[src/rtl/mac_seq_ctrl.sv]
// mac_seq_ctrl: job sequencer for the MAC unit's 8x8 multiplier.
// Streams len_i unsigned operand pairs through one multiplier and a product
// register, sums the products into an ACC_W-bit accumulator, then presents
// the result on a valid/ready port.
// Build option: define MAC_SAT_EN to saturate the accumulator on carry out
// (default build wraps modulo 2^ACC_W; ovf_o is set in both builds).

// Dadda_Mult8_1: unsigned 8x8 multiplier.
// The eight partial-product rows are reduced with row-level 3:2 compressors
// following the Dadda height schedule 8 -> 6 -> 4 -> 3 -> 2, then one final
// carry-propagate add. Every stage is exact modulo 2^16, and the true product
// always fits in 16 bits.
module Dadda_Mult8_1 (
  input  logic [7:0]  a_i,
  input  logic [7:0]  b_i,
  output logic [15:0] p_o
);

  logic [15:0] pp [8];
  logic [15:0] s1a, c1a, s1b, c1b;
  logic [15:0] s2a, c2a, s2b, c2b;
  logic [15:0] s3, c3, s4, c4;

  function automatic logic [15:0] csa_carry(logic [15:0] x, logic [15:0] y, logic [15:0] z);
    return ((x & y) | (x & z) | (y & z)) << 1;
  endfunction

  // partial-product generation, row i weighted by 2^i
  always_comb begin
    for (int i = 0; i < 8; i++) begin
      pp[i] = {8'b0, a_i & {8{b_i[i]}}} << i;
    end
  end

  // 8 -> 6 rows
  assign s1a = pp[0] ^ pp[1] ^ pp[2];
  assign c1a = csa_carry(pp[0], pp[1], pp[2]);
  assign s1b = pp[3] ^ pp[4] ^ pp[5];
  assign c1b = csa_carry(pp[3], pp[4], pp[5]);
  // 6 -> 4 rows
  assign s2a = s1a ^ c1a ^ s1b;
  assign c2a = csa_carry(s1a, c1a, s1b);
  assign s2b = c1b ^ pp[6] ^ pp[7];
  assign c2b = csa_carry(c1b, pp[6], pp[7]);
  // 4 -> 3 rows
  assign s3  = s2a ^ c2a ^ s2b;
  assign c3  = csa_carry(s2a, c2a, s2b);
  // 3 -> 2 rows
  assign s4  = s3 ^ c3 ^ c2b;
  assign c4  = csa_carry(s3, c3, c2b);

  assign p_o = s4 + c4;

endmodule

// state | meaning
// IDLE  | waiting for start_i; accumulator holds the previous result
// RUN   | accepting operand pairs, one per cycle while in_valid_i
// DRAIN | last product still in prod_q, accumulated on this edge
// DONE  | result offered on out_valid_o until out_ready_i
module mac_seq_ctrl #(
  parameter int ACC_W = 24,
  parameter int LEN_W = 8
) (
  input  logic             clk,
  input  logic             rst_n,
  input  logic             start_i,
  input  logic [LEN_W-1:0] len_i,
  output logic             busy_o,
  input  logic             in_valid_i,
  output logic             in_ready_o,
  input  logic [7:0]       a_i,
  input  logic [7:0]       b_i,
  output logic             out_valid_o,
  input  logic             out_ready_i,
  output logic [ACC_W-1:0] acc_out_o,
  output logic             ovf_o
);

  typedef enum logic [1:0] {IDLE, RUN, DRAIN, DONE} state_t;

  state_t           state_q, state_d;
  logic [LEN_W-1:0] len_q, len_d;
  logic [LEN_W-1:0] cnt_q, cnt_d;
  logic [15:0]      prod_q, prod_d;
  logic             prod_v_q, prod_v_d;
  logic [ACC_W-1:0] acc_q, acc_d;
  logic             ovf_q, ovf_d;

  logic [15:0]      prod_w;
  logic [ACC_W:0]   sum_w;
  logic             start_w, accept_w, last_w;

  Dadda_Mult8_1 u_mult (
    .a_i (a_i),
    .b_i (b_i),
    .p_o (prod_w)
  );

  assign start_w  = (state_q == IDLE) && start_i;
  assign accept_w = (state_q == RUN) && in_valid_i;
  assign last_w   = accept_w && (cnt_q == len_q - 1'b1);
  // the extra top bit of the sum is the carry out of the accumulator
  assign sum_w    = {1'b0, acc_q} + (ACC_W+1)'(prod_q);

  // state register
  always_ff @(posedge clk or negedge rst_n) begin
    if (!rst_n) state_q <= IDLE;
    else        state_q <= state_d;
  end

  // next-state logic
  always_comb begin
    state_d = state_q;
    case (state_q)
      IDLE:    if (start_i) state_d = (len_i == '0) ? DONE : RUN;
      RUN:     if (last_w) state_d = DRAIN;
      DRAIN:   state_d = DONE;
      DONE:    if (out_ready_i) state_d = IDLE;
      default: state_d = IDLE;
    endcase
  end

  // state-decoded outputs
  always_comb begin
    busy_o      = (state_q != IDLE);
    in_ready_o  = (state_q == RUN);
    out_valid_o = (state_q == DONE);
  end

  // datapath next values: job setup, product capture, accumulation
  always_comb begin
    len_d    = len_q;
    cnt_d    = cnt_q;
    prod_d   = prod_q;
    prod_v_d = 1'b0;
    acc_d    = acc_q;
    ovf_d    = ovf_q;
    if (start_w) begin
      len_d = len_i;
      cnt_d = '0;
      acc_d = '0;
      ovf_d = 1'b0;
    end else begin
      if (prod_v_q) begin
        if (sum_w[ACC_W]) begin
          ovf_d = 1'b1;
`ifdef MAC_SAT_EN
          acc_d = '1;
`else
          acc_d = sum_w[ACC_W-1:0];
`endif
        end else begin
          acc_d = sum_w[ACC_W-1:0];
        end
      end
      if (accept_w) begin
        prod_d   = prod_w;
        prod_v_d = 1'b1;
        cnt_d    = cnt_q + 1'b1;
      end
    end
  end

  // datapath registers
  always_ff @(posedge clk or negedge rst_n) begin
    if (!rst_n) begin
      len_q    <= '0;
      cnt_q    <= '0;
      prod_q   <= '0;
      prod_v_q <= 1'b0;
      acc_q    <= '0;
      ovf_q    <= 1'b0;
    end else begin
      len_q    <= len_d;
      cnt_q    <= cnt_d;
      prod_q   <= prod_d;
      prod_v_q <= prod_v_d;
      acc_q    <= acc_d;
      ovf_q    <= ovf_d;
    end
  end

  assign acc_out_o = acc_q;
  assign ovf_o     = ovf_q;

endmodule
[config.mk]
export PLATFORM = asap7
export DESIGN_NAME = mac_seq_ctrl
export DESIGN_NICKNAME = d
export VERILOG_FILES = /design/src/rtl/mac_seq_ctrl.sv
export SDC_FILE = /design/constraint.sdc
export NUM_CORES = 1
export LEC_CHECK = 0
export ABC_AREA = 1
export BUFFER_PORTS_ARGS = -buffer_cell BUFx3_ASAP7_75t_R
export CORE_ASPECT_RATIO = 0.5
export CORE_MARGIN = 1
export CORE_UTILIZATION = 30
export CORNER = WC
export DETAILED_ROUTE_END_ITERATION = 12
export PLACE_DENSITY = 0.6
export SLEW_MARGIN = 10
export SYNTH_ARGS = -nofsm -noshare
export SYNTH_HDL_FRONTEND = slang
export SYNTH_SLANG_ARGS = --single-unit
[constraint.sdc]
# times in ps, capacitances in fF
create_clock -name clk -period 1180 [get_ports clk]
set_input_delay 59 -clock clk [delete_from_list [all_inputs] [get_ports clk]]
set_output_delay 59 -clock clk [all_outputs]
set_load 2 [all_outputs]
==> impl_metrics.env, run 1 <==
export IMPL_ir_drop_uv=1010
export IMPL_hold_viol_final=0
export IMPL_start_util_pct=30.7
export IMPL_p_sw_w=0.000146
export IMPL_async_flop_share_pct=100
export IMPL_clock_tree_root_cell="BUFx8"
export IMPL_regToRegSetupSlack_ps=537
export IMPL_pwr_share_seq_pct=24.5
export IMPL_power_share_switching_pct=41.5
export IMPL_tritoncts="done"
export IMPL_ctsLongestPathBuffers=2
export IMPL_dpl_hpwl_mm=1.16
export IMPL_required_ps=1224
export IMPL_fin_total_pwr_w=0.000351
export IMPL_worstPathArrival_ps=958
export IMPL_grt_use_total_pct=5.30
export IMPL_antenna_cells=0
export IMPL_rows=42
export IMPL_synth_flop_cell="DFFASRHQNx1"
export IMPL_final_common_cell="INVx1"
export IMPL_die_area_um2=341
export IMPL_power_frac_comb_pct=62.6
export IMPL_drc=0
export IMPL_netlist_area_um2=80.1
export IMPL_pwr_share_clk_pct=12.9
export IMPL_fin_skew_ps=4.08
export IMPL_portBuffers=56
export IMPL_routed_wirelength_mm=1.40
export IMPL_final_cell_mix="INVx1, NAND2x1, DFFASRHQNx1, TIEHIx1, BUFx3"
export IMPL_powerDensity_nw_per_um2=3880
export IMPL_ctsResizeCount=0
export IMPL_clock_sinks=60
export IMPL_maxCapViolations=0
export IMPL_grt_max_degree=36
export IMPL_path_cells="BUFx3 > AND2x2 > INVx1 > FAx1 > FAx1 > INVx1 > FAx1 > FAx1 > FAx1 > INVx1 > NAND2x1 > AO22x1 > OR3x1 > AO21x1 > XOR2x2 > AO21x1"
export IMPL_fin_crit_ps=915
export IMPL_gp_congestion=0.558
export IMPL_worstSetupPathType="input pin to flop"
export IMPL_rr_worst_depth=14
export IMPL_grt_pass1_vias=5180
export IMPL_ys_seq_area_share_pct=28.4
export IMPL_route_detailed_wl_per_inst_um=1.69
export IMPL_rsz0062_at_grt="no"
export IMPL_hp_class="input pin to async pin"
export IMPL_dpl_instance_area_um2=88.2
export IMPL_core_area_um2=261
export IMPL_yosys_warnings=1
export IMPL_avgSynthCellArea_um2=0.125
export IMPL_endpoint_kind="flop"
export IMPL_setup_viol=0
export IMPL_status="finished, final reports clean"
export IMPL_max_clock_freq_mhz=1090
export IMPL_firstDrtPassIters=3
export IMPL_die_w_um=25.1
export IMPL_critical_path_max_stage_delay_ps=160
export IMPL_grt_ovfl_total=0
export IMPL_die_h_um=13.6
export IMPL_worstReg2RegEnd="acc_out_o[15]$_DFFE_PN0P_"
export IMPL_layout_drive_gt1_share_pct=29.2
export IMPL_cts_hold_buf=0
export IMPL_worstPathMaxFanout=9
export IMPL_drtAntennaViolNets=0
export IMPL_cts_setup_buffers=0
export IMPL_drt_iter0_markers=91
export IMPL_vias=5259
export IMPL_cpMaxStageDelayCell="FAx1"
export IMPL_clock_latency_ps=75
export IMPL_cts_clk_slew_worst_paths_ps=21
export IMPL_r2r_start="prod_q[0]$_DFFE_PN0P_"
export IMPL_synthCells=640
export IMPL_finalMaxSlewViolations=0
export IMPL_ys_seq_elements=60
export IMPL_n_fill_cell=1275
export IMPL_area_growth_pct=12.9
export IMPL_critPathBufInv=4
export IMPL_path_delay_family="adder cells"
export IMPL_leakage_nw=891
export IMPL_startpoint_type="input pin"
export IMPL_htree_levels=3
export IMPL_cts_buffers_inserted=9
export IMPL_fin_area_um2=90.5
export IMPL_via_per_inst=6.34
export IMPL_grt_pass1_wl_mm=2.38
export IMPL_setup_tns_final_ps=0
export IMPL_crit_path_frequent_cell="FAx1"
export IMPL_yosysUniqueCellTypes=34
export IMPL_p_int_w=0.000204
export IMPL_fin_nets=809
export IMPL_max_slew_margin_rel_pct=30.0
export IMPL_worstMarginPinSlew_ps=224
export IMPL_pin_count=57
export IMPL_period_share_pct=77.5
[Yosys cell counts (3+ instances only)]
cell type / number / area share, %
OA21x2: 14 / 1.8
NOR2x1: 54 / 5.9
INVx2: 9 / 0.65
NOR2x2: 6 / 1.1
AND3x1: 21 / 2.3
OR3x1: 13 / 1.4
NAND2x1: 67 / 7.3
AO32x1: 4 / 0.58
XOR2x2: 33 / 6.6
FAx1: 39 / 9.9
OAI22x1: 4 / 0.73
AND2x2: 44 / 4.8
OAI21x1: 21 / 3.1
AOI21x1: 22 / 3.2
AO22x1: 11 / 1.8
NAND2x2: 3 / 0.55
XNOR2x2: 18 / 3.6
OR2x2: 9 / 0.98
MAJx2: 3 / 0.49
BUFx2: 27 / 2.5
DFFASRHQNx1: 60 / 28
OR4x1: 3 / 0.38
INVx1: 100 / 5.5
AO21x1: 42 / 4.6
[how the worst max path moves through the flow]
| stage | startpoint | endpoint | slack [ps] | depth (start not counted) |
|---|---|---|---|---|
| after floorplan | b_i[1] | prod_q[14]$_DFFE_PN0P_ | 230 | 16 |
| after global placement | b_i[1] | prod_q[14]$_DFFE_PN0P_ | 193 | 16 |
| after detailed placement | b_i[1] | prod_q[14]$_DFFE_PN0P_ | 182 | 16 |
| after CTS | b_i[1] | prod_q[14]$_DFFE_PN0P_ | 264 | 16 |
| after global routing | b_i[1] | prod_q[14]$_DFFE_PN0P_ | 219 | 16 |
| final | b_i[1] | prod_q[14]$_DFFE_PN0P_ | 265 | 16 |
[worst reg2reg max path, delay by kind of cell, from the launching register on]
family,cells,stage delay (ps)
AO/OA/AOI/OAI,7,202
AND/OR/NAND/NOR,4,144
adder cells (fa/ha/maj),2,118
flip-flops,1,100
XOR/XNOR,1,44
[registers in the layout, indices dropped and copies added, names as in the netlist]
name	flops
acc_out_o	24
cnt_q	8
len_q	8
ovf_o	1
prod_q	16
prod_v_q	1
state_q	2
[stage by stage]
step                      worst slack (ps)  std cells  hold slack, ps  util (%)
after floorplan                        230        699            30.8         -
after global placement                 193        814            82.9      33.7
after detailed placement               182        814            85.3      33.7
after CTS                              264        830            11.4      34.6
after global routing                   219        830            8.89      34.6
final                                  265        830            9.81      34.6
[final cells by class]
cell class              count  area [µm²]  share of cell area [%]
multi-input cells         440        50.2                    55.5
inverters                 111        5.06                    5.59
flip-flops and latches     60        22.7                    25.1
repair buffers             59        5.12                    5.65
tie cells                  60        2.62                    2.90
clock buffers              13        2.07                    2.29
clock inverters             3       0.248                   0.274
well taps                  84        2.45                    2.71
[per-layer routing]
metal / track usage (%) / routed length (µm) / up-vias
M2: 10.7 / 520 / 2957
M5: 1.75 / 56 / 0
M3: 11.9 / 752 / 194
M7: 0 / 0 / -
M1: - / - / 2044
M4: 1.35 / 73 / 64
M6: 0 / 0 / 0
[power groups by stage]
stage,combinational (W),sequential [W],clock [W]
after detailed placement,0.000221,0.0000871,0
after floorplan,0.000196,0.0000843,0
after CTS,0.000221,0.0000863,0.0000461
final,0.000220,0.0000861,0.0000452
after global placement,0.000219,0.0000867,0
after global routing,0.000233,0.0000878,0.0000480
[cells by family (layout without fill, tap and decap cells)]
family | after synthesis | after routing | synth area share [%]
simple gates | 224 | 224 | 25.4
buf+inv | 139 | 186 | 8.95
compound gates | 122 | 122 | 16.4
flops | 60 | 60 | 28.4
xor+xnor | 52 | 52 | 10.4
fa+ha+maj | 42 | 42 | 10.4
other cells | 1 | 60 | 0.0546
Power figures use the tool's default switching activity.
==> inputs of run 2 (changes only) <==
==> constraint.sdc (replaced) <==
# times in ps, capacitances in fF
create_clock -name clk -period 927 [get_ports clk]
set_input_delay 46.35 -clock clk [delete_from_list [all_inputs] [get_ports clk]]
set_output_delay 46.35 -clock clk [all_outputs]
set_load 2 [all_outputs]
==> impl_metrics.env, run 2 (synthesis gave the netlist of run 1 again) <==
export IMPL_largest_reg_flops=24
export IMPL_drtAntennaViolNets=0
export IMPL_dpl_hpwl_mm=1.20
export IMPL_die_w_um=25.1
export IMPL_hold_end="len_q[0]$_DFFE_PN0P_"
export IMPL_endpoint_kind="flop"
export IMPL_cts_clk_slew_worst_paths_ps=21
export IMPL_htree_levels=3
export IMPL_worstPathArrival_ps=902
export IMPL_grt_ovfl_total=0
export IMPL_ir_drop_uv=1170
export IMPL_antenna_cells=0
export IMPL_grt_use_total_pct=5.57
export IMPL_drt_iter0_markers=95
export IMPL_grt_pass1_wl_mm=2.48
export IMPL_ctsResizeCount=0
export IMPL_rsz0062_at_grt="no"
export IMPL_route_detailed_wl_per_inst_um=1.73
export IMPL_setup_viol=0
export IMPL_grt_pass1_vias=5297
export IMPL_gp_congestion=0.545
export IMPL_clock_latency_ps=75
export IMPL_worstSetupPathType="input pin to flop"
export IMPL_crit_path_frequent_cell="FAx1"
export IMPL_layout_drive_gt1_share_pct=30.8
export IMPL_rr_worst_depth=14
export IMPL_holdPathStages=2
export IMPL_hold_viol_final=0
export IMPL_start_util_pct=30.7
export IMPL_dpl_instance_area_um2=89.0
export IMPL_path_delay_family="adder cells"
export IMPL_die_h_um=13.6
export IMPL_final_common_cell="INVx1"
export IMPL_worstPathMaxFanout=8
export IMPL_dp_cells=824
export IMPL_firstDrtPassIters=4
export IMPL_hp_class="input pin to flop"
export IMPL_max_clock_freq_mhz=1160
export IMPL_fin_skew_ps=3.66
export IMPL_powerDensity_nw_per_um2=4950
export IMPL_worstMarginPinSlew_ps=243
export IMPL_fin_crit_ps=859
export IMPL_cts_buffers_inserted=9
export IMPL_tritoncts="done"
export IMPL_pin_count=57
export IMPL_max_slew_margin_rel_pct=24.2
export IMPL_core_area_um2=261
export IMPL_regToRegSetupSlack_ps=282
export IMPL_leakage_nw=915
export IMPL_path_cells="BUFx3 > BUFx2 > NAND2x1 > OA21x2 > XNOR2x2 > FAx1 > INVx1 > FAx1 > XOR2x2 > FAx1 > INVx1 > FAx1 > INVx1 > NAND2x1 > AO22x1 > OR3x1 > AO21x1 > XOR2x2 > AO21x1"
export IMPL_clock_sinks=60
export IMPL_finalMaxSlewViolations=0
export IMPL_maxCapViolations=0
export IMPL_final_cells=847
export IMPL_worstReg2RegEnd="acc_out_o[15]$_DFFE_PN0P_"
export IMPL_routed_wirelength_mm=1.47
export IMPL_clock_tree_root_cell="BUFx8"
export IMPL_critPathBufInv=5
export IMPL_rows=42
export IMPL_drc=0
export IMPL_via_per_inst=6.32
export IMPL_vias=5354
export IMPL_cpMaxStageDelayCell="FAx1"
export IMPL_die_area_um2=341
export IMPL_ctsLongestPathBuffers=2
export IMPL_grt_max_degree=36
export IMPL_required_ps=970
export IMPL_area_growth_pct=14.9
export IMPL_fin_area_um2=92.1
export IMPL_holdCritStartpoint="len_i[0]"
export IMPL_startpoint_type="input pin"
export IMPL_dp_slack_ps=-16.6
export IMPL_final_cell_mix="INVx1, NAND2x1, DFFASRHQNx1, TIEHIx1, BUFx3"
export IMPL_critical_path_max_stage_delay_ps=99
export IMPL_r2r_start="acc_out_o[0]$_DFFE_PN0P_"
export IMPL_layout_setup_ws_ps=68.3
export IMPL_period_share_pct=92.6
export IMPL_status="finished, final reports clean"
export IMPL_portBuffers=56
export IMPL_setup_tns_final_ps=0
export IMPL_fin_nets=826
-- run 2: cell types whose count changed in the layout (fill, tap and decap cells not counted), sizes merged --
cell  previous run  this run
BUF             72        90
INV            114       113
-- run 2: routing by layer --
layer / global-route usage [%] / vias to the layer above / routed length, µm
M1: - / 2078 / -
M7: 0 / - / 0
M6: 0 / 0 / 0
M3: 12.4 / 188 / 771
M2: 11.6 / 3026 / 572
M4: 1.18 / 62 / 66
M5: 1.73 / 0 / 57
-- run 2: final cells by class --
class                      instances  area, µm²
fill                            1284        169
inverter                         111       5.06
tie                               60       2.62
sequential                        60       22.7
multi-input combinational        440       50.2
clock inverter                     2      0.160
tap                               84       2.45
timing repair buffer              76       6.43
clock buffer                      14       2.41
-- run 2: worst max-delay path by stage --
stage                start                endpoint  slack, ps  depth (start not counted)
floorplan           b_i[1]  prod_q[14]$_DFFE_PN0P_          8                         16
finish              b_i[1]  prod_q[14]$_DFFE_PN0P_         68                         19
global route        b_i[1]  prod_q[14]$_DFFE_PN0P_         36                         19
detailed placement  b_i[1]  prod_q[14]$_DFFE_PN0P_        -17                         19
CTS                 b_i[1]  prod_q[14]$_DFFE_PN0P_         65                         19
global placement    b_i[1]  prod_q[14]$_DFFE_PN0P_         -7                         19
-- run 2: metrics by stage --
stage	total power [W]	hold slack [ps]	util (%)
floorplan	0.000357	18.1	-
global placement	0.000392	68.3	34.0
detailed placement	0.000395	69.2	34.0
CTS	0.000459	0.195	35.2
global route	0.000478	0.158	35.2
finish	0.000456	4.41	35.2
-- run 2: repair_timing --
action | in CTS | in global routing
setup buffers | 0 | 0
endpoints found under the setup margin | 0 | 0
hold endpoints to repair | 29 | 2
hold buffers | 5 | 2
-- run 2: power by group --
group / switching, W / leakage, nW / internal (W) / total (W)
clock: 0.0000234 / 48.2 / 0.0000399 / 0.0000634
sequential: 0.0000264 / 128 / 0.0000832 / 0.000110
combinational: 0.000137 / 739 / 0.000145 / 0.000283
==> inputs of run 3 (changes only) <==
==> constraint.sdc (replaced) <==
# times in ps, capacitances in fF
create_clock -name clk -period 953 [get_ports clk]
set_input_delay 47.65 -clock clk [delete_from_list [all_inputs] [get_ports clk]]
set_output_delay 47.65 -clock clk [all_outputs]
set_load 2 [all_outputs]
==> impl_metrics.env, run 3 (synthesis gave the netlist of run 1 again) <==
export IMPL_pin_count=57
export IMPL_fin_crit_ps=910
export IMPL_portBuffers=56
export IMPL_die_area_um2=341
export IMPL_grt_max_degree=36
export IMPL_antenna_cells=0
export IMPL_max_slew_margin_rel_pct=22.3
export IMPL_core_area_um2=261
export IMPL_route_detailed_wl_per_inst_um=1.73
export IMPL_drtAntennaViolNets=0
export IMPL_gp_congestion=0.540
export IMPL_leakage_nw=903
export IMPL_ir_drop_uv=1220
export IMPL_firstDrtPassIters=4
export IMPL_clock_sinks=60
export IMPL_cpMaxStageDelayCell="FAx1"
export IMPL_startpoint_type="input pin"
export IMPL_layout_drive_gt1_share_pct=29.7
export IMPL_p_sw_w=0.000179
export IMPL_hp_class="input pin to flop"
export IMPL_clock_tree_root_cell="BUFx8"
export IMPL_grt_ovfl_total=0
export IMPL_rsz0062_at_grt="no"
export IMPL_vias=5301
export IMPL_wl_m2_um=548
export IMPL_htree_levels=3
export IMPL_hold_viol_final=0
export IMPL_crit_path_frequent_cell="FAx1"
export IMPL_dr_wl_m4_um=62
export IMPL_wl_m3_um=766
export IMPL_period_share_pct=95.5
export IMPL_rows=42
export IMPL_critical_path_max_stage_delay_ps=162
export IMPL_dpl_hpwl_mm=1.17
export IMPL_critPathBufInv=4
export IMPL_maxCapViolations=0
export IMPL_dpl_instance_area_um2=88.3
export IMPL_powerDensity_nw_per_um2=4830
export IMPL_ctsResizeCount=0
export IMPL_largest_reg_flops=24
export IMPL_worstSetupPathType="input pin to flop"
export IMPL_grt_pass1_wl_mm=2.38
export IMPL_final_cell_mix="INVx1, NAND2x1, DFFASRHQNx1, TIEHIx1, BUFx3"
export IMPL_routed_wirelength_mm=1.44
export IMPL_die_w_um=25.1
export IMPL_clock_latency_ps=75
export IMPL_worstMarginPinSlew_ps=249
export IMPL_start_util_pct=30.7
export IMPL_fin_skew_ps=3.59
export IMPL_power_share_switching_pct=40.6
export IMPL_fin_area_um2=91.2
export IMPL_dp_cells=816
export IMPL_cts_setup_buffers=0
export IMPL_tritoncts="done"
export IMPL_via_per_inst=6.35
export IMPL_status="finished, final reports clean"
export IMPL_finalMaxSlewViolations=0
export IMPL_die_h_um=13.6
export IMPL_grt_pass1_vias=5186
export IMPL_pwr_share_clk_pct=14.0
export IMPL_power_frac_comb_pct=61.8
export IMPL_fin_nets=815
export IMPL_endpoint_kind="flop"
export IMPL_ctsLongestPathBuffers=2
export IMPL_grt_use_total_pct=5.38
export IMPL_pwr_share_seq_pct=24.3
export IMPL_max_clock_freq_mhz=1100
export IMPL_area_growth_pct=13.8
export IMPL_cts_clk_slew_worst_paths_ps=20
export IMPL_p_int_w=0.000260
export IMPL_final_common_cell="INVx1"
export IMPL_worstPathArrival_ps=952
export IMPL_final_cells=835
export IMPL_path_delay_family="adder cells"
export IMPL_required_ps=995
export IMPL_drt_iter0_markers=92
export IMPL_drc=0
export IMPL_cts_buffers_inserted=9
export IMPL_path_cells="BUFx3 > AND2x2 > INVx1 > FAx1 > FAx1 > INVx1 > FAx1 > FAx1 > FAx1 > INVx1 > NAND2x1 > AO22x1 > OR3x1 > AO21x1 > XOR2x2 > AO21x1"
export IMPL_worstPathMaxFanout=9
export IMPL_setup_viol=0
-- run 3: changes by cell type in the layout (fill, tap and decap cells not counted), sizes merged --
cell / before / now
BUF: 90 / 80
INV: 113 / 111
-- run 3: repair_timing --
item	CTS	global route
setup endpoints to repair	0	0
hold buffers	1	3
hold endpoints to repair	25	3
-- run 3: area by class of cell --
| cell class | count | area, µm² |
|---|---|---|
| Timing Repair Buffer | 65 | 5.55 |
| Inverter | 111 | 5.06 |
| Sequential cell | 60 | 22.7 |
| Clock buffer | 15 | 2.55 |
| Multi-Input combinational cell | 440 | 50.2 |
| Fill cell | 1243 | 170 |
| Tie cell | 60 | 2.62 |
| Tap cell | 84 | 2.45 |
-- run 3: stage by stage --
stage	setup TNS [ps]	setup slack (ps)	util, %	total power [W]	hold slack, ps
finish	0	43.0	34.9	0.000440	3.96
floorplan	0	14.0	-	0.000347	19.4
global placement	-26.3	-23.8	33.8	0.000379	71.1
global route	0	5.91	34.9	0.000461	0.514
detailed placement	-59.0	-39.7	33.8	0.000381	69.8
CTS	0	40.3	34.8	0.000444	0.843
-- run 3: final timing paths --
path	start	end	slack [ps]	cells past startpoint
min	len_i[7]	len_q[7]$_DFFE_PN0P_	4	2
max in group asynchronous	rst_n	cnt_q[5]$_DFFE_PN0P_	760	3
min in group asynchronous	rst_n	acc_out_o[22]$_DFFE_PN0P_	6	2
max reg2reg	prod_q[0]$_DFFE_PN0P_	acc_out_o[15]$_DFFE_PN0P_	312	14
min reg2reg	acc_out_o[1]$_DFFE_PN0P_	acc_out_o[1]$_DFFE_PN0P_	83	1
max	b_i[1]	prod_q[14]$_DFFE_PN0P_	43	16
-- run 3: routing by layer --
layer / share of wire (%) / vias up / track usage, %
M1: - / 2055 / -
M2: 38 / 3000 / 10.9
M3: 53 / 178 / 12.0
M4: 4.3 / 66 / 1.36
M5: 4.4 / 2 / 1.78
M6: 0 / 0 / 0
M7: 0 / - / 0
-- run 3: power by group through the flow --
| stage | combinational [W] | sequential, W | clock (W) |
|---|---|---|---|
| after floorplan | 0.000243 | 0.000104 | 0 |
| after global placement | 0.000271 | 0.000107 | 0 |
| after detailed placement | 0.000274 | 0.000108 | 0 |
| after CTS | 0.000274 | 0.000107 | 0.0000628 |
| after global routing | 0.000288 | 0.000109 | 0.0000647 |
| final | 0.000272 | 0.000107 | 0.0000615 |
